==> config.mk <==
export PLATFORM = asap7
export DESIGN_NAME = ahb_bus_arbiter_flat
export DESIGN_NICKNAME = d
export VERILOG_FILES = /design/src/rtl/ahb_bus_arbiter_if.sv /design/src/rtl/ahb_bus_arbiter.sv /design/src/flat_wrapper.sv
export SDC_FILE = /design/constraint.sdc
export NUM_CORES = 1
export LEC_CHECK = 0
export BUFFER_PORTS_ARGS = -buffer_cell BUFx2_ASAP7_75t_R
export CAP_MARGIN = 25
export CORE_UTILIZATION = 30
export CORNER = BC
export CTS_CLUSTER_SIZE = 8
export DETAILED_ROUTE_END_ITERATION = 10
export GPL_ROUTABILITY_DRIVEN = 0
export PLACE_DENSITY_LB_ADDON = 0.08
export SLEW_MARGIN = 10
export SYNTH_ARGS = -nofsm -noshare
export SYNTH_HDL_FRONTEND = slang
export SYNTH_SLANG_ARGS = --single-unit
==> constraint.sdc <==
# times in ps, capacitances in fF
create_clock -name hclk -period 211 [get_ports hclk]
set_input_delay 21.1 -clock hclk [delete_from_list [all_inputs] [get_ports hclk]]
set_output_delay 21.1 -clock hclk [all_outputs]
set_load 0.5 [all_outputs]
==> src/rtl/ahb_bus_arbiter_if.sv <==
// ahb_bus_arbiter_if: request/lock inputs, muxed address-phase controls and grant outputs of the AHB arbiter
interface ahb_bus_arbiter_if #(
    parameter int NO_OF_MASTERS = 4,
    parameter int HMASTER_WIDTH = $clog2(NO_OF_MASTERS)
);
    logic [NO_OF_MASTERS-1:0] hbusreq;
    logic [NO_OF_MASTERS-1:0] hlock;
    logic [1:0]               htrans;
    logic [2:0]               hburst;
    logic                     hready;
    logic [NO_OF_MASTERS-1:0] hgrant;
    logic [HMASTER_WIDTH-1:0] hmaster;
    logic                     hmastlock;
    modport master (
        input  hbusreq, hlock, htrans, hburst, hready,
        output hgrant, hmaster, hmastlock
    );
    modport slave (
        output hbusreq, hlock, htrans, hburst, hready,
        input  hgrant, hmaster, hmastlock
    );
endinterface

==> src/rtl/ahb_bus_arbiter.sv <==
// ahb_bus_arbiter: round-robin AHB arbiter that never splits fixed-length bursts or locked sequences
module ahb_bus_arbiter #(
    parameter int NO_OF_MASTERS  = 4,
    parameter int HMASTER_WIDTH  = $clog2(NO_OF_MASTERS),
    parameter int DEFAULT_MASTER = 0
) (
    input logic hclk,
    input logic hresetn,
    ahb_bus_arbiter_if.master bus
);
    localparam logic [HMASTER_WIDTH-1:0] DEF = HMASTER_WIDTH'(DEFAULT_MASTER);
    typedef enum logic {ARB, BURST} state_t;
    state_t state, state_n;
    logic [3:0] cnt, cnt_n;
    logic [HMASTER_WIDTH-1:0] gidx, gidx_n, rr_idx, j;
    logic fixed_start, arb, rr_found;
    assign fixed_start = bus.htrans == 2'd2 && bus.hburst[2:1] != 2'b00;
    assign bus.hgrant  = NO_OF_MASTERS'(1) << gidx;
    // Search upward from the owner + 1; the owner itself is visited last.
    always_comb begin
        rr_idx   = DEF;
        rr_found = 1'b0;
        j        = '0;
        for (int i = 1; i <= NO_OF_MASTERS; i++) begin
            j = HMASTER_WIDTH'((int'(gidx) + i) % NO_OF_MASTERS);
            if (!rr_found && bus.hbusreq[j]) begin
                rr_found = 1'b1;
                rr_idx   = j;
            end
        end
    end
    always_comb begin
        state_n = state;
        cnt_n   = cnt;
        gidx_n  = gidx;
        arb     = 1'b0;
        if (bus.hready) begin
            if (state == BURST && bus.htrans == 2'd3) begin
                cnt_n   = cnt - 4'd1;
                state_n = cnt == 4'd1 ? ARB : BURST;
                arb     = cnt == 4'd1;
            end else if (!(state == BURST && bus.htrans == 2'd1)) begin
                state_n = fixed_start ? BURST : ARB;
                cnt_n   = fixed_start ? {bus.hburst[2] & bus.hburst[1], bus.hburst[2], 2'b11} : cnt;
                arb     = !fixed_start;
            end
            if (arb)
                gidx_n = bus.hlock[gidx] && bus.hbusreq[gidx] ? gidx : rr_idx;
        end
    end
    always_ff @(posedge hclk) begin
        if (!hresetn) begin
            state         <= ARB;
            cnt           <= '0;
            gidx          <= DEF;
            bus.hmaster   <= DEF;
            bus.hmastlock <= 1'b0;
        end else begin
            state <= state_n;
            cnt   <= cnt_n;
            gidx  <= gidx_n;
            if (bus.hready) begin
                bus.hmaster   <= gidx;
                bus.hmastlock <= bus.hlock[gidx];
            end
        end
    end
endmodule

==> src/flat_wrapper.sv <==
// flat-port wrapper written by rule: the top's interface ports become plain ports
module ahb_bus_arbiter_flat 
#(
    parameter int NO_OF_MASTERS  = 4,
    parameter int HMASTER_WIDTH  = $clog2(NO_OF_MASTERS),
    parameter int DEFAULT_MASTER = 0
)
  (hclk, hresetn, bus_hbusreq, bus_hlock, bus_htrans, bus_hburst, bus_hready, bus_hgrant, bus_hmaster, bus_hmastlock);
  ahb_bus_arbiter_if #(.NO_OF_MASTERS(NO_OF_MASTERS), .HMASTER_WIDTH(HMASTER_WIDTH)) bus_i ();
  input logic hclk;
  input logic hresetn;
  input wire logic [$bits(bus_i.hbusreq)-1:0] bus_hbusreq;
  input wire logic [$bits(bus_i.hlock)-1:0] bus_hlock;
  input wire logic [$bits(bus_i.htrans)-1:0] bus_htrans;
  input wire logic [$bits(bus_i.hburst)-1:0] bus_hburst;
  input wire logic [$bits(bus_i.hready)-1:0] bus_hready;
  output wire logic [$bits(bus_i.hgrant)-1:0] bus_hgrant;
  output wire logic [$bits(bus_i.hmaster)-1:0] bus_hmaster;
  output wire logic [$bits(bus_i.hmastlock)-1:0] bus_hmastlock;
  assign bus_i.hbusreq = bus_hbusreq;
  assign bus_i.hlock = bus_hlock;
  assign bus_i.htrans = bus_htrans;
  assign bus_i.hburst = bus_hburst;
  assign bus_i.hready = bus_hready;
  assign bus_hgrant = bus_i.hgrant;
  assign bus_hmaster = bus_i.hmaster;
  assign bus_hmastlock = bus_i.hmastlock;
  ahb_bus_arbiter #(.NO_OF_MASTERS(NO_OF_MASTERS), .HMASTER_WIDTH(HMASTER_WIDTH), .DEFAULT_MASTER(DEFAULT_MASTER)) u_core (.hclk(hclk), .hresetn(hresetn), .bus(bus_i));
endmodule
== After elaboration in Yosys (flattened, before gate mapping) ==
Cells that the tools add are included.

* Word-level logic and storage cells: 68
* Output and inout bits: 7
* Register bits after elaboration: 10

* Eq/ne operators: 5
* Reductions and logical operators: 16
* Shifts and indexed selects: 1
* Bitwise gates (word level): 2
* Order comparisons: 5
* Add/sub/neg operators: 5
* Multiplexer cells: 29

{| class="wikitable"
|+ Operators with widths
! operator !! number
|-
| $mux 1 || 16
|-
| $lt 2x3->1 const B || 5
|-
| $bmux 1 s2 || 6
|-
| $mux 4 || 3
|-
| $mux 2 || 4
|-
| $logic_and 1x1->1 || 7
|-
| $reduce_and 3->1 || 2
|-
| $add 2x1->2 const B || 2
|-
| $add 2x2->2 const B || 2
|-
| $eq 2x2->1 const B || 2
|-
| $eq 4x1->1 const B || 1
|-
| $logic_not 1->1 || 4
|-
| $reduce_bool 2->1 || 2
|-
| $shl 1x2->4 const A || 1
|-
| $sub 4x1->4 const B || 1
|-
| $eq 2x1->1 const B || 1
|-
| $ne 2x1->1 const B || 1
|-
| $reduce_and 2->1 || 1
|-
| $and 1x1->1 || 1
|-
| $not 1->1 || 1
|}

== Longest topological paths before layout ==
Gate-level depths: netlist (run 1).

* Word-level depth: 13
* Depth in mapped cells: 7
* Mapped depth without buffers: 6

== Least setup slack after synthesis (run 1) ==
No wires, ideal clock.

* Path kind: reg-to-reg
* Start point: reg u_core.gidx[0]
* End point: reg u_core.gidx[0]
* Buffers on the path: 2
* Setup time: 15.1 ps
* Setup slack: 20.9 ps
* Cell stages (with the launch flop): 8
* Data required time: 195.9 ps
* Data arrival time: 174.9 ps
* Cells stage by stage: DFFHQNx1 -> BUFx6f -> BUFx12f -> OA211x2 -> OR4x1 -> NAND3x1 -> OA31x2 -> AO31x2

* Cells in the longest elaborated chain, start to end: 13
* Elaborated cells between the ends (all ways): 32
* Classes of those cells: add/sub: 4; mux: 19; bitwise: 1; reduce/logical: 8

{| class="wikitable"
|+ RTL lines
! what !! RTL line !! text
|-
| start, declared || ahb_bus_arbiter.sv:15 || <nowiki>logic [HMASTER_WIDTH-1:0] gidx, gidx_n, rr_idx, j;</nowiki>
|-
| start signal, assigned || ahb_bus_arbiter.sv:61 || <nowiki>gidx <= gidx_n;</nowiki>
|-
| $add 2x1->2 || ahb_bus_arbiter.sv:25 || <nowiki>j = HMASTER_WIDTH'((int'(gidx) + i) % NO_OF_MASTERS);</nowiki>
|-
| $bmux 1 s2 || ahb_bus_arbiter.sv:26 || <nowiki>if (!rr_found && bus.hbusreq[j]) begin</nowiki>
|-
| $mux 1 (not written as such) || ahb_bus_arbiter.sv:26 ||
|-
| $mux 1 || ahb_bus_arbiter.sv:26 ||
|-
| $logic_not 1->1 || ahb_bus_arbiter.sv:26 ||
|-
| $logic_and 1x1->1 || ahb_bus_arbiter.sv:26 ||
|-
| $mux 1 || ahb_bus_arbiter.sv:26 ||
|-
| $logic_not 1->1 || ahb_bus_arbiter.sv:26 ||
|-
| $logic_and 1x1->1 || ahb_bus_arbiter.sv:26 ||
|-
| $mux 1 || ahb_bus_arbiter.sv:26 ||
|-
| $logic_not 1->1 || ahb_bus_arbiter.sv:26 ||
|-
| $logic_and 1x1->1 || ahb_bus_arbiter.sv:26 ||
|-
| $mux 2 || ahb_bus_arbiter.sv:26 ||
|}

Parallel ways exist; a longest one is shown, timed or not. The select of a mux whose other input is x is not followed.
A chain may end at the register's enable or synchronous reset.

== Worst setup path in the final report (run 1) ==
* Start point: reg u_core.gidx[1]
* End point: reg u_core.gidx[0]

The elaborated chain is that of the path after synthesis.

==> results.yml, run 1 <==
synthesis:
  ys_types: 27
  netlist_area_um2: 12.7
  synth.top_cells.by_area: "DFFHQNx1_ASAP7_75t_R 23%, OA211x2_ASAP7_75t_R 10%, AND2x2_ASAP7_75t_R 7.6%, NAND2x1_ASAP7_75t_R 6.2%, INVx1_ASAP7_75t_R 5.2%"
  average_size_of_a_mapped_cell_um2: 0.116
  synthArstFlopShare: 0
  mappedNetlistNets: 126
  synth_seq_cells: 10
  most_common_library_cells_after_synthesis: "15 x INVx1_ASAP7_75t_R, 11 x AND2x2_ASAP7_75t_R, 11 x OA211x2_ASAP7_75t_R"
  synthesis.yosys.warnings: 1
  netlist.top_cell.by_area: "DFFHQNx1_ASAP7_75t_R"
  synth_flop_type: "DFFHQNx1_ASAP7_75t_R"
  syn-instance-count: 110
  yosysSeqAreaShare: 0.229
  synthMostInstantiatedCell: "INVx1_ASAP7_75t_R"
  yosys.area.top_type_share: 0.229
route:
  number_of_nets_still_failing_antenna_checks_after_routing: 0
  drt_drc_violations_left: 0
  vias: 995
  vias_per_cell: 5.56
  iteration_0_drc_markers: 12
  drt_pre_antenna_iters: 2
  wl_per_cell_um: 1.44
  finalWirelength_um: 257
sta:
  drv_slew: 0
  max_slew.worst_pin.slew_ps: 55.5
  setup_viol: 0
  max_freq_ghz: 5.08
  final.min_clock_period_ps: 197
  final-hold-violation-count: 0
  worst_clock_skew_ps: 1.41
  fin_setup_tns_ps: 0
  layout_worst_path_cycle_share: 0.933
  maxSlewHeadroom: 0.827
  rsz0062_at_grt: "no"
  worst_case_setup_margin_in_the_final_layout_ps: 14.2
worst_setup_path:
  timing.critical_path.from_type: "register"
  reg2reg_depth: 5
  setup.worst_path.end_class: "register"
  critPathRequiredTime_ps: 233
  path_max_fanout: 7
  timing.reg2reg.setup_slack_ps: 14
  timing.rr.end: "u_core.gidx[0]"
  crit_arrival_ps: 219
  r2r_start: "u_core.gidx[1]"
  path_class: "register to register"
grt:
  grt_max_degree: 17
  grt_first_pass_wirelength_um: 428
  grt_pass1_vias: 1013
  grt_util_all_layers: 0.0495
  global_route.overflow_total: 0
power_and_ir_drop:
  power_per_cell_area_mw_per_mm2: 13500
  p_sw_mw: 0.0672
  internal_power_mw: 0.142
  power_frac_comb: 0.393
  seq_power_share: 0.401
  p_leak_nw: 9.67
  ir_worst_vdd_v: 0.00234
  switching_share: 0.321
  clock_power_share: 0.206
clocking:
  number_of_buffers_created_by_cts: 3
  holdBufCountCts: 0
  numClockSinks: 10
  cts-resized-gates: 0
  tritoncts: "built"
  root_buffer: "BUFx2_ASAP7_75t_R"
  ctsHtreeMaxLevel: 1
  postCtsSetupBuffers: 0
  clockBufferDepth: 2
  clkLatencyLatePin_ps: 29
  cts.reportedPaths.clkPinSlew_ps: 14
final_layout:
  syn_to_final_growth_pct: 22.0
  final.fill_count: 240
  final_layout_size_suffix_gt1_frac: 0.459
  layout.nets: 151
  area_occupied_by_multi_input_gates_um2: 8.35
  finish.instance_area_um2: 15.5
  num_antenna_cells: 0
  flip_flop_and_latch_area_um2: 2.92
floorplan:
  fp.dieW_um: 8.51
  die-area_um2: 72.4
  fp.coreArea_um2: 40.2
  std_cell_rows: 23
  design.portCount: 23
  initial_standard_cell_utilization_of_the_core: 0.316
  floorplan.die.height_um: 8.51
min_path:
  worst_hold_path.num_cells: 2
  holdCritStartpoint: "hresetn"
  worst_min_delay_path_category: "input pin to register"
  timing.hold.worst_endpoint: "u_core.cnt[1]"
place:
  place.detailed.hpwl_um: 208
  io_buffer_count: 21
  dpl_cell_area_um2: 15.3
  detailedPlace.worstSlack_ps: 9.05
run:
  max-cap-violations: 0
run_status:
  status: "completed"
## final cells by class
class                      count  area share
sequential                    10       0.188
timing repair buffer          25       0.125
inverter                      16      0.0479
clock buffer                   3      0.0141
tap                           46      0.0865
multi-input combinational     79       0.539
## through the flow
stage / util / std cells / power (mW) / hold WS, ps
2_1_floorplan: - / 110 / 0.152 / 41.3
3_3_place_gp: 0.380 / 176 / 0.169 / 48.2
3_5_place_dp: 0.380 / 176 / 0.169 / 48.6
4_1_cts: 0.386 / 179 / 0.212 / 15.3
5_1_grt: 0.386 / 179 / 0.218 / 15.0
6_report: 0.386 / 179 / 0.209 / 15.8
## power by group through the flow
stage	combinational [mW]	sequential, mW	clock, mW
6_report	0.0823	0.0838	0.0431
5_1_grt	0.0866	0.0840	0.0469
4_1_cts	0.0832	0.0837	0.0451
3_5_place_dp	0.0828	0.0861	0
3_3_place_gp	0.0829	0.0860	0
2_1_floorplan	0.0682	0.0842	0
## worst max path at each step
stage / from / to / slack (ps)
2_1_floorplan: u_core.gidx[0] / u_core.gidx[0] / 21
3_3_place_gp: u_core.gidx[1] / u_core.gidx[0] / 10
3_5_place_dp: u_core.gidx[1] / u_core.gidx[0] / 9
4_1_cts: u_core.gidx[1] / u_core.gidx[0] / 14
5_1_grt: u_core.gidx[1] / u_core.gidx[0] / 6
6_report: u_core.gidx[1] / u_core.gidx[0] / 14
## critical path, stage by stage, from the launching register on
cell	delay (ps)
DFFHQNx1_ASAP7_75t_R	58
OA211x2_ASAP7_75t_R	43
OR4x1_ASAP7_75t_R	29
NAND3x1_ASAP7_75t_R	18
OA31x2_ASAP7_75t_R	25
AO31x2_ASAP7_75t_R	17
## routing by layer
metal / global-route usage / routed length (µm) / vias to the layer above
M7: 0 / 0 / -
M3: 0.0985 / 124 / 40
M4: 0.0143 / 18 / 14
M6: 0 / 0 / 0
M1: - / - / 432
M5: 0.0294 / 13 / 0
M2: 0.100 / 101 / 509
## layout by cell type, fill, tap and decap left out, drive strengths merged
master | Yosys | routed
OA21 | 6 | 6
OR2 | 1 | 1
AO221 | 3 | 3
OAI21 | 3 | 3
NAND2 | 9 | 9
AND4 | 3 | 3
OA31 | 1 | 1
NOR2 | 7 | 7
INV | 16 | 16
AOI211 | 1 | 1
AND3 | 3 | 3
AND2 | 11 | 11
OA211 | 11 | 11
OR3 | 7 | 7
AND5 | 1 | 1
XNOR2 | 1 | 1
AOI21 | 2 | 2
NAND3 | 2 | 2
AO31 | 1 | 1
DFFHQN | 10 | 10
OR4 | 1 | 1
AO21 | 4 | 4
BUF | 5 | 28
AO22 | 1 | 1
## registers in the layout, summed over array words and instances (netlist names)
| name | flops |
|---|---|
| u_core.bus.hmaster | 2 |
| u_core.bus.hmastlock | 1 |
| u_core.cnt | 4 |
| u_core.gidx | 2 |
| u_core.state | 1 |
## cell families (layout without fill, tap and decap cells)
kind of cell,after synthesis,count (layout),share of synthesized area
AND/OR/NAND/NOR,45,45,0.328
buffers and inverters,21,44,0.114
AO/OA/AOI/OAI,33,33,0.317
XOR/XNOR,1,1,0.0126
flip-flops,10,10,0.229
(Power assumes the default switching activity.)
==> run 2, diff against run 1 <==
--- a/config.mk
+++ b/config.mk
@@ -7,12 +7,15 @@
 export LEC_CHECK = 0
 export BUFFER_PORTS_ARGS = -buffer_cell BUFx2_ASAP7_75t_R
 export CAP_MARGIN = 25
+export CORE_ASPECT_RATIO = 0.8
+export CORE_MARGIN = 0.75
 export CORE_UTILIZATION = 30
 export CORNER = BC
 export CTS_CLUSTER_SIZE = 8
 export DETAILED_ROUTE_END_ITERATION = 10
 export GPL_ROUTABILITY_DRIVEN = 0
 export PLACE_DENSITY_LB_ADDON = 0.08
+export REMOVE_ABC_BUFFERS = 1
 export SLEW_MARGIN = 10
 export SYNTH_ARGS = -nofsm -noshare
 export SYNTH_HDL_FRONTEND = slang
==> results.yml, run 2 (same netlist as run 1, synthesis figures left out) <==
route:
  finalWirelength_um: 240
  vias: 1041
  wl_per_cell_um: 1.36
  drt_pre_antenna_iters: 4
  vias_per_cell: 5.91
  m3_length_um: 101
  m4RoutedLength_um: 17
  drt_drc_violations_left: 0
  route.layer.m2.wl_um: 112
  number_of_nets_still_failing_antenna_checks_after_routing: 0
  iteration_0_drc_markers: 23
floorplan:
  floorplan.die.height_um: 7.32
  die-area_um2: 64.3
  std_cell_rows: 21
  initial_standard_cell_utilization_of_the_core: 0.310
  fp.dieW_um: 8.78
  design.portCount: 23
  fp.coreArea_um2: 41.0
sta:
  rsz0062_at_grt: "no"
  worst_clock_skew_ps: 1.89
  worst_case_setup_margin_in_the_final_layout_ps: 11.1
  hold-worst-slack_ps: 14.6
  layout_worst_path_cycle_share: 0.948
  final.min_clock_period_ps: 200
  setup_viol: 0
  maxSlewHeadroom: 0.859
  max_slew.worst_pin.slew_ps: 45.0
  max_freq_ghz: 5.00
  final-hold-violation-count: 0
  drv_slew: 0
worst_setup_path:
  timing.reg2reg.setup_slack_ps: 11
  path_class: "register to register"
  critPathSlowestCell: "DFFHQNx1_ASAP7_75t_R"
  path_max_fanout: 15
  crit_family: "compound AO/OA/AOI/OAI gates"
  timing.critical_path.from_type: "register"
  critPathRequiredTime_ps: 235
  critical_path.cell_chain: "BUFx6f -> NAND2x1 -> OA211x2 -> OR4x1 -> NAND3x1 -> OA31x2 -> AO31x2"
  critPathMaxStageDelay_ps: 44
  setup.worst_path.end_class: "register"
  worstPathBufferInverterCount: 1
  crit_arrival_ps: 224
clocking:
  ctsHtreeMaxLevel: 1
  holdBufCountCts: 0
  cts.reportedPaths.clkPinSlew_ps: 16
  number_of_buffers_created_by_cts: 3
  cts-resized-gates: 0
  root_buffer: "BUFx2_ASAP7_75t_R"
  numClockSinks: 10
  tritoncts: "built"
  clockBufferDepth: 2
  postCtsSetupBuffers: 0
  clkLatencyLatePin_ps: 30
run:
  max-cap-violations: 0
final_layout:
  final.fill_count: 236
  registers.top_by_ff_count: "u_core.cnt"
  num_antenna_cells: 0
  layout.nets: 151
  syn_to_final_growth_pct: 22.0
  area_occupied_by_multi_input_gates_um2: 8.35
  layout.cells.most_common_list: "24 x BUFx2_ASAP7_75t_R, 15 x INVx1_ASAP7_75t_R, 11 x AND2x2_ASAP7_75t_R, 11 x OA211x2_ASAP7_75t_R, 10 x DFFHQNx1_ASAP7_75t_R"
  largest_register_ffs: 4
  flip_flop_and_latch_area_um2: 2.92
  reg.largest.list: "u_core.cnt: 4 flops, u_core.bus.hmaster: 2 flops, u_core.gidx: 2 flops"
  final_layout_size_suffix_gt1_frac: 0.463
  mostFrequentLayoutCell: "BUFx2_ASAP7_75t_R"
grt:
  grt_max_degree: 16
  grt_first_pass_wirelength_um: 393
  grt_pass1_vias: 929
  global_route.overflow_total: 0
  grt_util_all_layers: 0.0487
power_and_ir_drop:
  power_per_cell_area_mw_per_mm2: 14400
  p_leak_nw: 9.76
  ir_worst_vdd_v: 0.00280
place:
  io_buffer_count: 21
  place.detailed.hpwl_um: 190
  detailedPlace.worstSlack_ps: 7.41
run_status:
  status: "completed"
min_path:
  worst_min_delay_path_category: "input pin to register"
[run 2: stage by stage]
| stage | total power [mW] | utilization | TNS [ps] | instances | cell area (µm²) |
|---|---|---|---|---|---|
| final | 0.224 | 0.378 | 0 | 176 | 15.5 |
| after global routing | 0.232 | 0.378 | 0 | 176 | 15.5 |
| after CTS | 0.225 | 0.378 | 0 | 176 | 15.5 |
| after detailed placement | 0.168 | 0.370 | 0 | 172 | 15.2 |
| after global placement | 0.169 | 0.370 | 0 | 172 | 15.2 |
| after floorplan | 0.142 | - | -1.18 | 105 | 12.0 |
[run 2: worst register-to-register path, delay by kind of cell, from the launching register on]
family | cells | stage delay (ps)
AOI/OAI and AO/OA | 3 | 69
buffers and inverters | 1 | 20
DFF | 1 | 44
and+or+nand+nor | 3 | 62
[run 2: metal layers]
metal / vias up / GRT usage / share of wire
M2: 546 / 0.119 / 0.47
M1: 433 / - / -
M4: 14 / 0.0262 / 0.071
M7: - / 0 / 0
M6: 0 / 0 / 0
M3: 48 / 0.0841 / 0.42
M5: 0 / 0.00860 / 0.033
[run 2: layout make-up]
type                       instances  area share
tap                               42      0.0789
clock buffer                       4      0.0216
multi-input combinational         79       0.539
sequential                        10       0.188
inverter                          16      0.0479
timing repair buffer              25       0.125
[run 2: worst paths after layout]
path                                       startpoint                     to  depth (start not counted)
worst max-delay path                   u_core.gidx[0]         u_core.gidx[0]                          7
worst min-delay path                          hresetn          u_core.cnt[2]                          2
worst max register to register         u_core.gidx[0]         u_core.gidx[0]                          7
worst min register to register  u_core.bus.hmaster[1]  u_core.bus.hmaster[1]                          2
[run 2: power by group]
group | internal, mW | switching (mW) | total, mW
registers | 0.0784 | 0.00511 | 0.0836
clock network | 0.0305 | 0.0274 | 0.0579
logic | 0.0441 | 0.0381 | 0.0822
==> run 3, diff against run 2 <==
--- a/config.mk
+++ b/config.mk
@@ -9,7 +9,7 @@
 export CAP_MARGIN = 25
 export CORE_ASPECT_RATIO = 0.8
 export CORE_MARGIN = 0.75
-export CORE_UTILIZATION = 30
+export CORE_UTILIZATION = 54
 export CORNER = BC
 export CTS_CLUSTER_SIZE = 8
 export DETAILED_ROUTE_END_ITERATION = 10
==> results.yml, run 3 (same netlist as run 1, synthesis figures left out) <==
sta:
  maxSlewHeadroom: 0.860
  worst_clock_skew_ps: 1.65
  fin_setup_tns_ps: 0
  max_freq_ghz: 5.18
  final.min_clock_period_ps: 193
  max_slew.worst_pin.slew_ps: 44.7
  layout_worst_path_cycle_share: 0.915
  rsz0062_at_grt: "no"
  final-hold-violation-count: 0
  setup_viol: 0
  drv_slew: 0
grt:
  grt_max_degree: 17
  grt_pass1_vias: 961
  grt_first_pass_wirelength_um: 384
  global_route.overflow_total: 0
  grt_util_all_layers: 0.0726
floorplan:
  fp.dieW_um: 6.92
  design.portCount: 23
  std_cell_rows: 15
  initial_standard_cell_utilization_of_the_core: 0.581
  die-area_um2: 40.4
  floorplan.die.height_um: 5.84
  fp.coreArea_um2: 21.9
clocking:
  holdBufCountCts: 0
  postCtsSetupBuffers: 0
  cts-resized-gates: 0
  tritoncts: "built"
  ctsHtreeMaxLevel: 1
  number_of_buffers_created_by_cts: 3
  clkLatencyLatePin_ps: 30
  clockBufferDepth: 2
  cts.reportedPaths.clkPinSlew_ps: 15
  root_buffer: "BUFx2_ASAP7_75t_R"
  numClockSinks: 10
route:
  vias: 1049
  drt_pre_antenna_iters: 4
  iteration_0_drc_markers: 22
  finalWirelength_um: 225
  wl_per_cell_um: 1.37
  route.layer.m2.wl_um: 93
  m3_length_um: 101
  drt_drc_violations_left: 0
  m4RoutedLength_um: 27
  vias_per_cell: 6.40
  number_of_nets_still_failing_antenna_checks_after_routing: 0
power_and_ir_drop:
  p_leak_nw: 9.76
  seq_power_share: 0.373
  switching_share: 0.314
  p_total_mw: 0.223
  ir_worst_vdd_v: 0.00573
  power_frac_comb: 0.369
  internal_power_mw: 0.153
  power_per_cell_area_mw_per_mm2: 14700
  p_sw_mw: 0.0700
  clock_power_share: 0.257
min_path:
  holdCritStartpoint: "hresetn"
  worst_min_delay_path_category: "input pin to register"
final_layout:
  layout.nets: 151
  layout.cells.most_common_list: "24 x BUFx2_ASAP7_75t_R, 15 x INVx1_ASAP7_75t_R, 11 x AND2x2_ASAP7_75t_R, 11 x OA211x2_ASAP7_75t_R, 10 x DFFHQNx1_ASAP7_75t_R"
  mostFrequentLayoutCell: "BUFx2_ASAP7_75t_R"
  registers.top_by_ff_count: "u_core.cnt"
  final.fill_count: 122
  fin_util: 0.693
  syn_to_final_growth_pct: 19.3
  final_layout_size_suffix_gt1_frac: 0.463
  reg.largest.list: "u_core.cnt: 4 flops, u_core.bus.hmaster: 2 flops, u_core.gidx: 2 flops"
  num_antenna_cells: 0
  largest_register_ffs: 4
worst_setup_path:
  timing.critical_path.from_type: "register"
  r2r_start: "u_core.gidx[0]"
  crit_arrival_ps: 217
  worst_setup_path_startpoint: "u_core.gidx[0]"
  timing.reg2reg.setup_slack_ps: 18
  path_max_fanout: 16
  path_class: "register to register"
  setup.worst_path.end_class: "register"
  critPathRequiredTime_ps: 235
place:
  place.detailed.hpwl_um: 179
  io_buffer_count: 21
run:
  max-cap-violations: 0
run_status:
  status: "completed"
[run 3: through the flow]
step	setup WS, ps	hold slack, ps	cells	instance area (µm²)
after CTS	19.8	14.1	164	15.2
after global placement	15.0	47.3	160	14.8
after floorplan	-1.18	21.3	105	12.0
final	17.9	14.5	164	15.2
after detailed placement	15.1	47.3	160	14.8
after global routing	14.5	14.1	164	15.2
[run 3: layer usage]
metal / GRT usage / up-vias / share of wire
M6: 0 / 0 / 0
M4: 0.0376 / 10 / 0.12
M5: 0.0120 / 0 / 0.013
M3: 0.132 / 67 / 0.45
M2: 0.172 / 539 / 0.41
M1: - / 433 / -
M7: 0 / - / 0
[run 3: worst paths after layout]
path / end / depth (start not counted)
setup / recovery: u_core.gidx[0] / 7
hold / removal: u_core.cnt[2] / 2
setup reg to reg: u_core.gidx[0] / 7
hold reg to reg: u_core.bus.hmaster[0] / 2
[run 3: cell type report]
class / instances / area, µm² / area share
timing repair buffer: 25 / 1.94 / 0.128
sequential: 10 / 2.92 / 0.192
multi-input combinational: 79 / 8.35 / 0.551
tap: 30 / 0.875 / 0.0577
clock buffer: 4 / 0.335 / 0.0221
inverter: 16 / 0.744 / 0.0490
[run 3: critical path, cell delays in order, from the launching register on]
cell,delay [ps]
DFFHQNx1_ASAP7_75t_R,39
BUFx6f_ASAP7_75t_R,19
NAND2x1_ASAP7_75t_R,11
OA211x2_ASAP7_75t_R,27
OR4x1_ASAP7_75t_R,29
NAND3x1_ASAP7_75t_R,18
OA31x2_ASAP7_75t_R,25
AO31x2_ASAP7_75t_R,17
[run 3: power by group through the flow]
stage	registers, mW	clock network (mW)	logic [mW]
after global placement	0.0856	0	0.0817
after global routing	0.0836	0.0602	0.0865
final	0.0833	0.0573	0.0824
after CTS	0.0833	0.0578	0.0826
after detailed placement	0.0857	0	0.0822
after floorplan	0.0889	0	0.0535
